File: src/rtl/hazard_scoreboard.sv
// rtl/hazard_scoreboard.sv - register-pending scoreboard that raises ID-stage stalls on RAW hazards
//
// Purpose:
//   Tracks one down-counter per architectural register. A nonzero counter
//   means that register still has a write in flight. An instruction in ID
//   stalls while any register it reads is pending.
//
// Ports:
//   clk             - clock; all state updates on the rising edge
//   rst             - synchronous active-high reset
//   issue_valid     - an instruction is present in ID
//   src1, src2      - source register indices (src2 only when has_two_src)
//   has_two_src     - src2 is read by the instruction
//   dest, wb_en     - destination index and its write enable
//   is_load         - instruction is a memory load
//   ignore_hazard   - skip detection for this instruction; it is still recorded
//   flush           - squash the instruction in ID this cycle
//   hazard_detected - combinational stall request for ID/IF
//   pending_mask    - per-register pending flags, straight from state
//   busy            - any register pending
//   stall_count     - saturating count of stalled cycles
module hazard_scoreboard #(
  parameter int REG_W    = 4,
  parameter int NUM_REGS = 16,
  parameter int DEPTH    = 2,
  parameter int FWD_EN   = 0,
  parameter int LOAD_LAT = 1
) (
  input  logic                clk,
  input  logic                rst,
  input  logic                issue_valid,
  input  logic [REG_W-1:0]    src1,
  input  logic [REG_W-1:0]    src2,
  input  logic                has_two_src,
  input  logic [REG_W-1:0]    dest,
  input  logic                wb_en,
  input  logic                is_load,
  input  logic                ignore_hazard,
  input  logic                flush,
  output logic                hazard_detected,
  output logic [NUM_REGS-1:0] pending_mask,
  output logic                busy,
  output logic [15:0]         stall_count
);

  localparam int            CW      = $clog2(DEPTH + 1);
  localparam bit            FWD     = (FWD_EN != 0);
  localparam logic [CW-1:0] DEPTH_C = CW'(DEPTH);
  localparam logic [CW-1:0] LOAD_C  = CW'(LOAD_LAT);

  logic [CW-1:0] cnt_q [NUM_REGS];
  logic [CW-1:0] cnt_d [NUM_REGS];
  logic [15:0]   stall_q;
  logic [15:0]   stall_d;

  logic          issue;
  logic          load_en;
  logic [CW-1:0] load_val;

  // Pending flags come only from registered counters, so busy and the mask
  // never see a combinational path from the inputs.
  for (genvar r = 0; r < NUM_REGS; r++) begin : g_pend
    assign pending_mask[r] = (cnt_q[r] != '0);
  end

  assign busy        = |pending_mask;
  assign stall_count = stall_q;

  // Detection uses pre-edge state, so an instruction's own dest can never
  // stall itself.
  assign hazard_detected = issue_valid & ~ignore_hazard & ~flush &
                           (pending_mask[src1] | (has_two_src & pending_mask[src2]));

  assign issue = issue_valid & wb_en & ~hazard_detected & ~flush;

  // With forwarding, only loads leave a gap the bypass network cannot cover.
  assign load_en  = issue & (~FWD | is_load);
  assign load_val = FWD ? LOAD_C : DEPTH_C;

  always_comb begin
    for (int r = 0; r < NUM_REGS; r++) begin
      cnt_d[r] = cnt_q[r];
      if (cnt_q[r] != '0) begin
        cnt_d[r] = cnt_q[r] - CW'(1);
      end
      // A fresh issue to the same register overrides the decrement.
      if (load_en && (dest == REG_W'(r))) begin
        cnt_d[r] = load_val;
      end
    end
  end

  always_comb begin
    stall_d = stall_q;
    if (hazard_detected && (stall_q != 16'hFFFF)) begin
      stall_d = stall_q + 16'd1;
    end
  end

  always_ff @(posedge clk) begin
    if (rst) begin
      for (int r = 0; r < NUM_REGS; r++) begin
        cnt_q[r] <= '0;
      end
      stall_q <= '0;
    end else begin
      for (int r = 0; r < NUM_REGS; r++) begin
        cnt_q[r] <= cnt_d[r];
      end
      stall_q <= stall_d;
    end
  end

endmodule

File: config.mk
export PLATFORM = asap7
export DESIGN_NAME = hazard_scoreboard
export DESIGN_NICKNAME = d
export VERILOG_FILES = /design/src/rtl/hazard_scoreboard.sv
export SDC_FILE = /design/constraint.sdc
export NUM_CORES = 1
export LEC_CHECK = 0
export BUFFER_PORTS_ARGS = -buffer_cell BUFx4_ASAP7_75t_R
export CORE_MARGIN = 1.5
export CORE_UTILIZATION = 25
export CORNER = TC
export CTS_CLUSTER_DIAMETER = 15
export DETAILED_ROUTE_END_ITERATION = 7
export PLACE_DENSITY = 0.43
export SYNTH_ARGS = -nofsm -noshare
export SYNTH_HDL_FRONTEND = slang
export SYNTH_SLANG_ARGS = --single-unit
File: constraint.sdc
# times in ps, capacitances in fF
create_clock -name clk -period 820 [get_ports clk]
set_input_delay 41 -clock clk [delete_from_list [all_inputs] [get_ports clk]]
set_output_delay 41 -clock clk [all_outputs]
set_load 2 [all_outputs]
-- Yosys cells after proc, flatten, opt, wreduce, memory -nomap -nowiden
Memories as Yosys holds them, arrays and structs flattened.
Cells that the tools add are included.
- bits in registers: 16
- bits in latches: 0
- bits in writable memories: 32
- memory bits (read-only): 0
- input bits: 20
- output and inout port bits: 34
- word-level logic and storage cells: 154
- memories: 1
- memory list (memory ; words ; bits a word ; read ports ; clocked after Yosys merged registers in ; write ports ; line ; RTL):
    cnt_q ; 16 ; 2 ; 16 ; 0 ; 16 ; 51 ; logic [CW-1:0] cnt_q [NUM_REGS];
- add/subtract/negate cells: 17
- multiply operators: 0
- div/mod/pow operators: 0
- order comparisons: 2
- equal/unequal tests: 16
- shifts and indexed selects: 0
- muxes and demuxes: 55
- bitwise logic cells: 27
- reductions and logical operators: 35
- operators by type and width (operator ; number):
    2-bit two-way mux ; 48
    4-bit equality test (second input constant) ; 8
    2-bit nonzero test ; 16
    2-bit by 1-bit subtractor with 2-bit output (second input constant) ; 16
    1-bit logical AND ; 17
    1-bit bitwise OR ; 17
    16-bit by 1-bit adder with 16-bit output (second input constant) ; 1
    4-bit by 3-bit equality test with 1-bit output (second input constant) ; 4
    16-bit != test (second input constant) ; 1
    16-bit OR reduction ; 1
    4-bit by 5-bit less-than comparator with 1-bit output (second input constant) ; 2
    1-bit binary-select mux with 4-bit select ; 2
    4-bit by 2-bit equality test with 1-bit output (second input constant) ; 2
    1-bit AND ; 7
    1-bit two-way mux ; 5
    4-bit by 1-bit equality test with 1-bit output (second input constant) ; 1
    4-bit logical NOT ; 1
    1-bit inverter ; 3

-- Logic depth before layout (Yosys ltp)
Gate-level depths: netlist of run 1.
An unclocked memory read counts as a cell.
- depth in word-level cells: 13
- gate-level depth with buffers: 11
- mapped depth without buffers: 7

-- Worst setup path before layout of run 1
OpenSTA, ideal clock, no wires.
- kind: reg-to-reg
- from: reg stall_q[4], in the netlist stall_count[4]
- to: reg stall_q[10], in the netlist stall_count[10]
- library setup time: 20.3 ps
- arrival time: 327.4 ps
- data required time: 799.7 ps
- path slack: 472.3 ps
- stages on the path, launching flop included: 9
- buffers on the path: 1
- clock period less this slack: 347.7 ps
- cell sequence: DFFHQNx1 OR5x1 OR3x1 OR3x1 OA21x2 OA211x2 BUFx2 NAND2x1 AND3x1
- cells in the longest elaborated chain, start to end: 2
- elaborated cells on any way between the ends: 3
- those cells by class: add/sub (1); eq/ne (1); reduce/logical (1)
- ends and longest elaborated chain (item ; line ; RTL):
    start: declaration ; 53 ; logic [15:0] stall_q;
    start signal: assignment ; 110 ; stall_q <= stall_d;
    parallel branches: the longest is 2 deep, another holds 16-bit by 1-bit adder with 16-bit output ; - ;
Several ways; the timed one is not identified.
A chain may end at the register's enable or synchronous reset.

==> key figures, run 1 <==
Placement
  – Placer Congestion: between 0.5 and 0.6
  – Placed cells: between 400 and 500
  – Hpwl dp: ~700 um
  – Pre-CTS setup slack: 449 ps
  – Port Buffers: 52

Timing
  – Final hold violations: 0
  – Final setup skew: between 4 and 5 ps
  – Total Neg Setup Slack: 0 ps
  – Setup violations, final: 0
  – Min Tclk post-route: roughly 390 ps
  – Worst Tran Pin Value: approximately 110 ps
  – RSZ-0062 raised after global routing: no
  – Final Max Tran Viols: 0
  – Post-route clock period utilization: 0.480
  – Fmax achieved: between 2000 and 3000 MHz
  – Final setup margin: around 430 ps
  – Max-slew headroom: 0.641

Critical path
  – Slowest stage delay, CP: ~80 ps
  – Crit-path slowest cell: DFFHQNx1
  – CP startpoint kind: register
  – Worst path cell trace: NAND3x1 -> OA211x2 -> OA211x2 -> OR4x1 -> OA21x2 -> BUFx4
  – Crit end category: output port
  – CP arrival: around 350 ps
  – CP max FO: 6
  – Worst path required time: about 800 ps
  – Most frequent CP cell: OA211x2
  – WS Path Type: register to output port

Logic synthesis
  – Seq/Total Area, Yosys: 0.362
  – Post-synthesis xor/xnor area fraction: 0.0128
  – Synth warnings: 1
  – Synthesized-area fraction occupied by adder cells: 0
  – Post-Syn Area: about 39 sq um
  – Fraction of the mapped netlist area in compound gates: 0.211
  – Largest family of logic cells by synthesized area: simple AND/OR/NAND/NOR gates
  – Synth cell types: 26
  – Synthesized instance count: 307
  – Simple-gate share of the synthesized area: 0.318
  – #FFs+latches synth: 48
  – Syn Nets: between 300 and 400
  – Post-synthesis area per instance: ~0.13 sq um

Detailed routing
  – Vias per cell: between 6 and 7
  – DRT Wirelength: 889 um
  – DRC: 0
  – Antenna-violating nets left: 0
  – Routed via count: around 2800
  – First-pass DRT Iterations: 3
  – Wirelength per Cell: just over 2 um
  – Initial DRC count: 46

Clock tree
  – H-tree depth: 2
  – CTS root buf: BUFx4
  – Cts repair resizes: 0
  – Max Root-Sink Buffers: 2
  – Clk sinks: 48
  – CTS tree: built
  – Setup bufs post-CTS: 0
  – Worst-path clk slew: about 30 ps
  – Clk Latency, worst-skew pair: 61 ps
  – Cts hold-fix bufs: 0
  – Num CTS Buffers: 5

GRT
  – Grt ovf: 0
  – First-pass GRT wire length: 1390 um
  – All-Layer GR Usage: 0.0461
  – Vias in the first global route: approximately 2700
  – Largest net degree at the start of global routing: 39

Cells and area
  – Most common cell after layout, fill and taps aside: BUFx4
  – Post-Layout Cell Count: 439
  – ANT cells: 0
  – Area Growth Syn to Fin: 19.0%
  – Share of cells above drive strength 1: 0.312
  – Nets: approximately 370
  – Most frequent cells in the layout: BUFx4 (57), DFFHQNx1 (48), INVx1 (35), OR3x1 (35), OA211x2 (34)

Power
  – Worst IR drop on VDD: between 0.8 and 0.9 mV
  – Static Leak: 44.7 nW
  – Pwr/cell area: 3140 nW/um^2

Floorplan
  – Die H: 15.4 um
  – Initial Util: 0.257
  – # IOs: 54
  – Die width: roughly 15 um
  – Rows: 45
  – Die Footprint: 238 sq um
  – CORE AREA: 150 sq um

Worst hold path
  – Hold Crit Class: primary input to register

Job
  – Max_cap viols: 0

Run status
  – Status: finished, final reports clean
sequential cells by signal, indices dropped and copies added, names as in the netlist:
| register | flops |
|---|---|
| cnt_q | 32 |
| stall_count | 16 |
critical path: cells and delay by family, from the launching register on:
family	cells	cell delay, ps
buffers and inverters	1	32
AOI/OAI and AO/OA	3	110
and+or+nand+nor	2	68
DFF	1	80
Yosys cell counts (all sizes together):
| library cell | instances | share of area |
|---|---|---|
| AND2 | 5 | 0.011 |
| AND3 | 14 | 0.032 |
| AND4 | 3 | 0.0079 |
| AND5 | 1 | 0.0030 |
| AO21 | 10 | 0.023 |
| AOI211 | 4 | 0.018 |
| BUF | 18 | 0.054 |
| DFFHQN | 48 | 0.36 |
| INV | 36 | 0.041 |
| NAND2 | 27 | 0.061 |
| NAND3 | 8 | 0.033 |
| NOR2 | 25 | 0.057 |
| OA21 | 4 | 0.011 |
| OA211 | 34 | 0.10 |
| OAI21 | 19 | 0.057 |
| OR2 | 3 | 0.0068 |
| OR3 | 35 | 0.079 |
| OR4 | 7 | 0.018 |
| OR5 | 3 | 0.0091 |
| XNOR2 | 3 | 0.013 |
per-layer routing:
metal | global-route usage | routed length (um) | up-vias
M4 | 0.0244 | 70 | 13
M6 | 0 | 0 | 0
M7 | 0 | 0 | -
M1 | - | - | 1146
M2 | 0.110 | 430 | 1521
M3 | 0.0788 | 369 | 100
M5 | 0.0129 | 19 | 0
report_power, final:
part	internal (W)	leakage (nW)	switching, W
combinational	0.00000616	32.0	0.00000752
clock	0.0000375	2.17	0.0000242
sequential	0.0000690	10.5	0.000000238
total	0.000113	44.7	0.0000319
stage by stage:
stage | util | total power, W | instance area [sq um] | hold WS, ps
detailed placement | 0.296 | 0.0000862 | 44.5 | 65.7
finish | 0.306 | 0.000145 | 46.0 | 29.7
CTS | 0.306 | 0.000146 | 46.0 | 28.2
global placement | 0.296 | 0.0000862 | 44.5 | 66.0
global route | 0.306 | 0.000149 | 46.0 | 27.6
floorplan | - | 0.0000828 | 38.6 | 59.1
path summary, 6_finish.rpt:
check / startpoint / to / slack, ps / cells after the start
setup / recovery: cnt_q[0][15] / hazard_detected / 427 / 6
hold / removal: dest[3] / cnt_q[0][11] / 30 / 3
setup reg to reg: cnt_q[0][15] / cnt_q[0][20] / 445 / 7
hold reg to reg: cnt_q[0][24] / cnt_q[0][25] / 65 / 2
logic make-up after synthesis:
family	after synthesis
compound gates	71
xor+xnor	3
buf+inv	54
simple gates	131
flops	48
final cells by class:
type,instances,area [sq um]
fillers,749,104
multi-input cells,205,21.0
flip-flops and latches,48,14.0
repair buffers,52,5.31
well taps,90,2.62
inverters,36,1.59
clock buffers,8,1.50
Power figures use the tool's default switching activity.
==> run 2: changes to the inputs <==
Settings changed: ABC_AREA set to 1, PLACE_DENSITY 0.43 to 0.44.
Clock period 820 ps to 325 ps, I/O delays scaled along.
==> run 2 against run 1 <==
The flow now finishes with violations (setup timing). Cell area rose by 23%. Sequential cell count did not move. Sequential share of layout area fell by 5.7 points. Highest routed layer unchanged.
==> key figures, run 2 <==
Timing
  – Final Max Tran Viols: 0 (unchanged)
  – Final setup skew: 3.90 ps (-0.701 ps)
  – Min Tclk post-route: around 330 ps
  – Final hold violations: 0 (unchanged)
  – Setup violations, final: 1 (+1)
  – Max-slew headroom: 0.556 (-0.0844)
  – Post-route clock period utilization: 1.00
  – Worst Hold Slack: 12.4 ps (-17.3 ps)
  – Fmax achieved: 3070 MHz
  – RSZ-0062 raised after global routing: yes
  – Worst Tran Pin Value: 142 ps (+27.0 ps)
  – Final setup margin: -0.674 ps (-427 ps)

GRT
  – First-pass GRT wire length: 1600 um (+15%)
  – Grt ovf: 0 (unchanged)
  – All-Layer GR Usage: 0.0451 (-0.00104)
  – Largest net degree at the start of global routing: 32 (-18%)
  – Vias in the first global route: 3139 (+18%)

Logic synthesis
  – Synth area leader: DFFHQNx1
  – Syn Nets: 403 (+23%)
  – Primary FF master, synth: DFFHQNx1
  – Yosys top cell area share: 0.302 (-0.0606)
  – Post-synth top cells: NAND2x1 (52), AOI21x1 (51), INVx1 (50), DFFHQNx1 (48), AND3x1 (27)
  – Post-synthesis xor/xnor area fraction: 0.0484 (+0.0356)
  – Post-Syn Area: 46.4 sq um (+20%)
  – Synthesized-area fraction occupied by adder cells: 0 (unchanged)
  – Simple-gate share of the synthesized area: 0.376 (+0.0577)
  – Fraction of the mapped netlist area in compound gates: 0.177 (-0.0344)
  – Post-synthesis area per instance: 0.121 sq um (-3.8%)
  – Synth warnings: 1 (unchanged)
  – Synthesized instance count: 383 (+25%)
  – Largest family of logic cells by synthesized area: simple AND/OR/NAND/NOR gates
  – Synth area leaders: DFFHQNx1 (30%), AOI21x1 (13%), NAND2x1 (9.8%), NAND3x1 (5.9%), AND3x1 (5.1%)
  – Seq/Total Area, Yosys: 0.302 (-0.0606)
  – Post-synth ARST share: 0 (unchanged)
  – Synth cell types: 26 (unchanged)
  – #FFs+latches synth: 48 (unchanged)
  – Cell with the most instances after synthesis: NAND2x1

Power
  – Worst IR drop on VDD: 2.06 mV (+130%)
  – Pwr/cell area: 6100 nW/um^2 (+94%)
  – Total power: 0.000346 W (+140%)
  – Static Leak: 58.6 nW (+31%)

Cells and area
  – Area Growth Syn to Fin: 22.2%
  – Share of cells above drive strength 1: 0.339 (+0.0262)
  – FF+latch area: 14.0 sq um (unchanged)
  – Reg with most FFs: cnt_q
  – Most common cell after layout, fill and taps aside: BUFx4
  – Most frequent cells in the layout: BUFx4 (56), AOI21x1 (51), INVx1 (50)
  – Nets: 465 (+26%)
  – Area of the multi-input gates: 28.3 sq um (+35%)
  – ANT cells: 0 (unchanged)
  – Largest register FFs: 32 (unchanged)
  – Fillers: 866 (+16%)

Clock tree
  – Num CTS Buffers: 5 (unchanged)
  – Max Root-Sink Buffers: 2 (unchanged)
  – CTS root buf: BUFx4
  – Cts hold-fix bufs: 0 (unchanged)
  – Worst-path clk slew: 28 ps (-2 ps)
  – Clk Latency, worst-skew pair: 59 ps (-2 ps)
  – H-tree depth: 2 (unchanged)
  – Clk sinks: 48 (unchanged)
  – CTS tree: built

Placement
  – Placer Congestion: 0.573 (+6.0%)
  – Pre-CTS setup slack: 16.4 ps (-433 ps)
  – Port Buffers: 52 (unchanged)
  – Hpwl dp: 768 um (+10%)

Critical path
  – Worst path required time: 309 ps (-470 ps)
  – RR Startpoint: cnt_q[0][18]
  – CP startpoint: cnt_q[0][18]
  – CP arrival: 309 ps (-43 ps)
  – R2R setup slack: 5 ps (-439 ps)
  – CP startpoint kind: register
  – CP max FO: 3 (-3)
  – WS Path Type: register to output port
  – Crit end category: output port

Detailed routing
  – First-pass DRT Iterations: 4 (+1)
  – Antenna-violating nets left: 0 (unchanged)
  – Routed via count: 3255 (+17%)
  – Vias per cell: 5.96 (-5.9%)
  – Wirelength per Cell: 1.83 um (-9.7%)
  – DRT Wirelength: 998 um (+12%)
  – DRC: 0 (unchanged)
  – Initial DRC count: 43 (-6.5%)

Floorplan
  – Rows: 50 (+11%)
  – Die H: 16.6 um (+7.7%)
  – Die width: 16.6 um (+7.7%)
  – # IOs: 54 (unchanged)
  – Initial Util: 0.253 (-0.00461)
  – CORE AREA: 184 sq um (+22%)
  – Die Footprint: 276 sq um (+16%)

Worst hold path
  – HP Start: dest[0]
  – Hold Crit Class: primary input to register

Run status
  – Violated checks: setup timing
  – Status: complete, but fails checks

Job
  – Max_cap viols: 0 (unchanged)
==> run 2: cell count changes in the layout (fill, tap and decap cells not counted), sizes merged, moves of 19 or more <==
cell / change
AND2: +21
AOI21: +51
BUF: +22
INV: +19
NAND2: +26
OA211: -34
OR3: -32
==> run 2: what timing repair did <==
action	in CTS	in global routing
gates resized for setup	8	1
setup buffers	9	3
setup endpoints to repair	1	17
pin swaps	8	8
==> run 2: path summary, 6_finish.rpt <==
check                    end  cells after the start
max reg2reg  stall_count[15]                     11
max          hazard_detected                      9
min reg2reg     cnt_q[0][25]                      2
min             cnt_q[0][31]                      4
==> run 2: per-stage QoR <==
stage	cell area [sq um]	TNS (ps)	cells	utilization
6_report	56.7	-0.674	546	0.309
5_1_grt	56.7	-41.9	546	0.309
4_1_cts	56.3	-4.95	543	0.306
3_5_place_dp	53.9	0	526	0.293
3_3_place_gp	53.9	0	526	0.293
2_1_floorplan	46.4	0	383	-
==> run 2: cells by family (layout without fill, tap and decap cells) <==
group                  count (synthesis)  in the layout
AND/OR/NAND/NOR                      176            176
buffers and inverters                 74            137
AO/OA/AOI/OAI                         71             71
flip-flops                            48             48
XOR/XNOR                              14             14
==> run 2: worst max-delay path: stages, from the launching register on <==
cell	delay [ps]
DFFHQNx1	62
NAND2x1	30
AOI21x1	16
AOI21x1	16
OAI21x1	15
NAND2x1	16
NAND2x1	15
AOI21x1	26
BUFx24	33
BUFx6f	16
==> run 2: where the power goes <==
part | internal, W | switching [W] | leakage, nW
combinational | 0.0000180 | 0.0000276 | 46.5
sequential | 0.000174 | 0.000000475 | 10.5
clock | 0.0000671 | 0.0000585 | 1.52
==> run 2: layout make-up <==
class	count	area share
flip-flops and latches	48	0.247
multi-input cells	261	0.498
well taps	100	0.0514
inverters	55	0.0440
repair buffers	74	0.139
clock buffers	8	0.0201
==> run 2: layer usage <==
metal	share of wire	wire, um	vias up	global-route usage
M1	-	-	1344	-
M2	0.44	444	1770	0.104
M3	0.46	459	116	0.0836
M4	0.067	67	25	0.0188
M5	0.028	28	0	0.0133
M6	0	0	0	0
M7	0	0	-	0
==> run 3: changes to the inputs <==
Settings changed: PLACE_DENSITY 0.44 to 0.42.
Clock period 325 ps to 410 ps, I/O delays scaled along.
==> run 3 against run 2 <==
The run now ends clean. Setup slack better by 52 ps. Global-route usage is 0.14 points lower. Total power is 21% lower. Clock power is 18% lower. Clock skew hardly changed. First-iteration DRC count is 26% higher. Wire length is 3.3% lower. Non-clock buffer count is 14 lower.
==> key figures, run 3 (synthesis gave the netlist of run 2 again) <==
Cells and area
  – Most common cell after layout, fill and taps aside: BUFx4
  – Largest register FFs: 32 (unchanged)
  – Reg with most FFs: cnt_q
  – Nets: 451 (-3.0%)
  – Most frequent cells in the layout: BUFx4 (57), NAND2x1 (52), AOI21x1 (51)
  – Share of cells above drive strength 1: 0.306 (-0.0323)
  – ANT cells: 0 (unchanged)
  – Area Growth Syn to Fin: 17.5%
  – Layout Utilization: 0.297 (-0.0117)

Placement
  – Port Buffers: 52 (unchanged)
  – Hpwl dp: 773 um (+0.64%)
  – Placer Congestion: 0.575 (+0.42%)

Timing
  – Final Max Tran Viols: 0 (unchanged)
  – Worst Tran Pin Value: 131 ps (-11.3 ps)
  – Max-slew headroom: 0.592 (+0.0355)
  – Post-route clock period utilization: 0.876
  – Total Neg Setup Slack: 0 ps (+0.674 ps)
  – Final setup skew: 3.92 ps (+0.0211 ps)
  – Fmax achieved: between 2000 and 3000 MHz
  – Min Tclk post-route: between 300 and 400 ps
  – RSZ-0062 raised after global routing: no
  – Final hold violations: 0 (unchanged)
  – Setup violations, final: 0 (-1)

Detailed routing
  – Initial DRC count: 54 (+26%)
  – Wirelength per Cell: 1.82 um (-0.58%)
  – Routed M2 length: 442 um (-0.45%)
  – Highest routed layer: M5
  – M4 routed WL: 73 um (+9.0%)
  – Antenna-violating nets left: 0 (unchanged)
  – DRC: 0 (unchanged)
  – M3 wire length: 427 um (-7.0%)
  – Vias per cell: 5.72 (-4.1%)
  – DRT Wirelength: 965 um (-3.3%)
  – Routed via count: 3035 (-6.8%)
  – First-pass DRT Iterations: 4 (unchanged)

Floorplan
  – Die width: 16.6 um (unchanged)
  – Die Footprint: 276 sq um (unchanged)
  – # IOs: 54 (unchanged)
  – CORE AREA: 184 sq um (unchanged)
  – Die H: 16.6 um (unchanged)
  – Rows: 50 (unchanged)
  – Initial Util: 0.253 (unchanged)

Critical path
  – RR Startpoint: cnt_q[0][20]
  – R2R setup slack: 80 ps (+75 ps)
  – WS Path Type: register to output port
  – Crit end category: output port
  – Worst Reg-to-Reg Cells: 11 (unchanged)
  – CP arrival: 339 ps (+29 ps)
  – CP startpoint kind: register
  – End point of the critical path: hazard_detected
  – CP startpoint: cnt_q[0][18]
  – RR Endpoint: stall_count[8]
  – Worst path required time: 390 ps (+81 ps)
  – CP max FO: 9 (+6)

Power
  – Comb pwr share: 0.122 (-0.010)
  – Internal: 0.000207 W (-20%)
  – Clock Power Share: 0.374 (+0.011)
  – Worst IR drop on VDD: 2.12 mV (+2.7%)
  – Net Sw Frac: 0.247 (-0.00367)
  – P_sw: 0.0000677 W (-22%)
  – Static Leak: 53.5 nW (-8.6%)
  – Sequential share of power: 0.504 (about the same)
  – Pwr/cell area: 5040 nW/um^2 (-17%)

GRT
  – Vias in the first global route: 3061 (-2.5%)
  – First-pass GRT wire length: 1550 um (-2.6%)
  – All-Layer GR Usage: 0.0437 (-0.00144)
  – Grt ovf: 0 (unchanged)
  – Largest net degree at the start of global routing: 33 (+3.1%)

Clock tree
  – H-tree depth: 2 (unchanged)
  – Worst-path clk slew: 28 ps (about the same)
  – Num CTS Buffers: 5 (unchanged)
  – Max Root-Sink Buffers: 2 (unchanged)
  – Clk sinks: 48 (unchanged)
  – Cts repair resizes: 0 (-8)
  – Cts hold-fix bufs: 0 (unchanged)
  – Clk Latency, worst-skew pair: 60 ps (about the same)
  – CTS root buf: BUFx4
  – CTS tree: built

Worst hold path
  – Hold Crit Class: primary input to register

Run status
  – Status: finished, final reports clean

Job
  – Max_cap viols: 0 (unchanged)
-- run 3: changes by cell type in the layout (fill, tap and decap cells not counted), sizes merged --
cell	previous run	this run
BUF	82	67
-- run 3: worst max-delay path: stages, from the launching register on --
cell and delay (ps):
DFFHQNx1 62, NAND2x1 36, OAI21x1 17, AOI21x1 16
NOR2x1 15, NOR2x1 15, NOR2x1 17, AOI21x1 31
BUFx6f 33, BUFx4 30
-- run 3: how the worst min path moves through the flow --
stage	depth (start not counted)	slack (ps)	start	end
2_1_floorplan	2	37	rst	cnt_q[0][27]
3_3_place_gp	2	66	cnt_q[0][17]	cnt_q[0][17]
3_5_place_dp	2	66	cnt_q[0][17]	cnt_q[0][17]
4_1_cts	2	11	rst	cnt_q[0][27]
5_1_grt	2	12	rst	cnt_q[0][17]
6_report	2	11	rst	cnt_q[0][27]
-- run 3: layout make-up --
type	count	area (sq um)
Clock buffer	7	1.15
Fill cell	859	129
Inverter	55	2.49
Multi-Input combinational cell	261	27.9
Sequential cell	48	14.0
Tap cell	100	2.92
Timing Repair Buffer	60	6.07
-- run 3: layer usage --
| layer | track usage | vias up |
|---|---|---|
| M7 | 0 | - |
| M6 | 0 | 0 |
| M5 | 0.0129 | 0 |
| M4 | 0.0189 | 21 |
| M3 | 0.0800 | 103 |
| M2 | 0.101 | 1595 |
| M1 | - | 1316 |
-- run 3: power by group through the flow --
stage | clock [W] | sequential [W] | combinational, W
2_1_floorplan | 0 | 0.000145 | 0.0000271
3_3_place_gp | 0 | 0.000145 | 0.0000336
3_5_place_dp | 0 | 0.000145 | 0.0000336
4_1_cts | 0.000107 | 0.000139 | 0.0000337
5_1_grt | 0.000110 | 0.000139 | 0.0000355
6_report | 0.000103 | 0.000139 | 0.0000334
-- run 3: repair_timing --
action                                  CTS  global route
setup buffers                             0             3
hold endpoints to repair                  0             0
endpoints found under the setup margin    0             1
-- run 3: per-stage QoR --
step           total power [W]  instance area [sq um]  cells  hold slack [ps]  setup WS, ps
3_5_place_dp          0.000178                   53.1    521             66.4          61.5
5_1_grt               0.000284                   54.5    531             12.4          30.7
3_3_place_gp          0.000178                   53.1    521             65.6          64.7
6_report              0.000275                   54.5    531             10.6          51.0
2_1_floorplan         0.000172                   46.4    383             37.4          94.6
4_1_cts               0.000279                   54.3    528             11.2          13.3
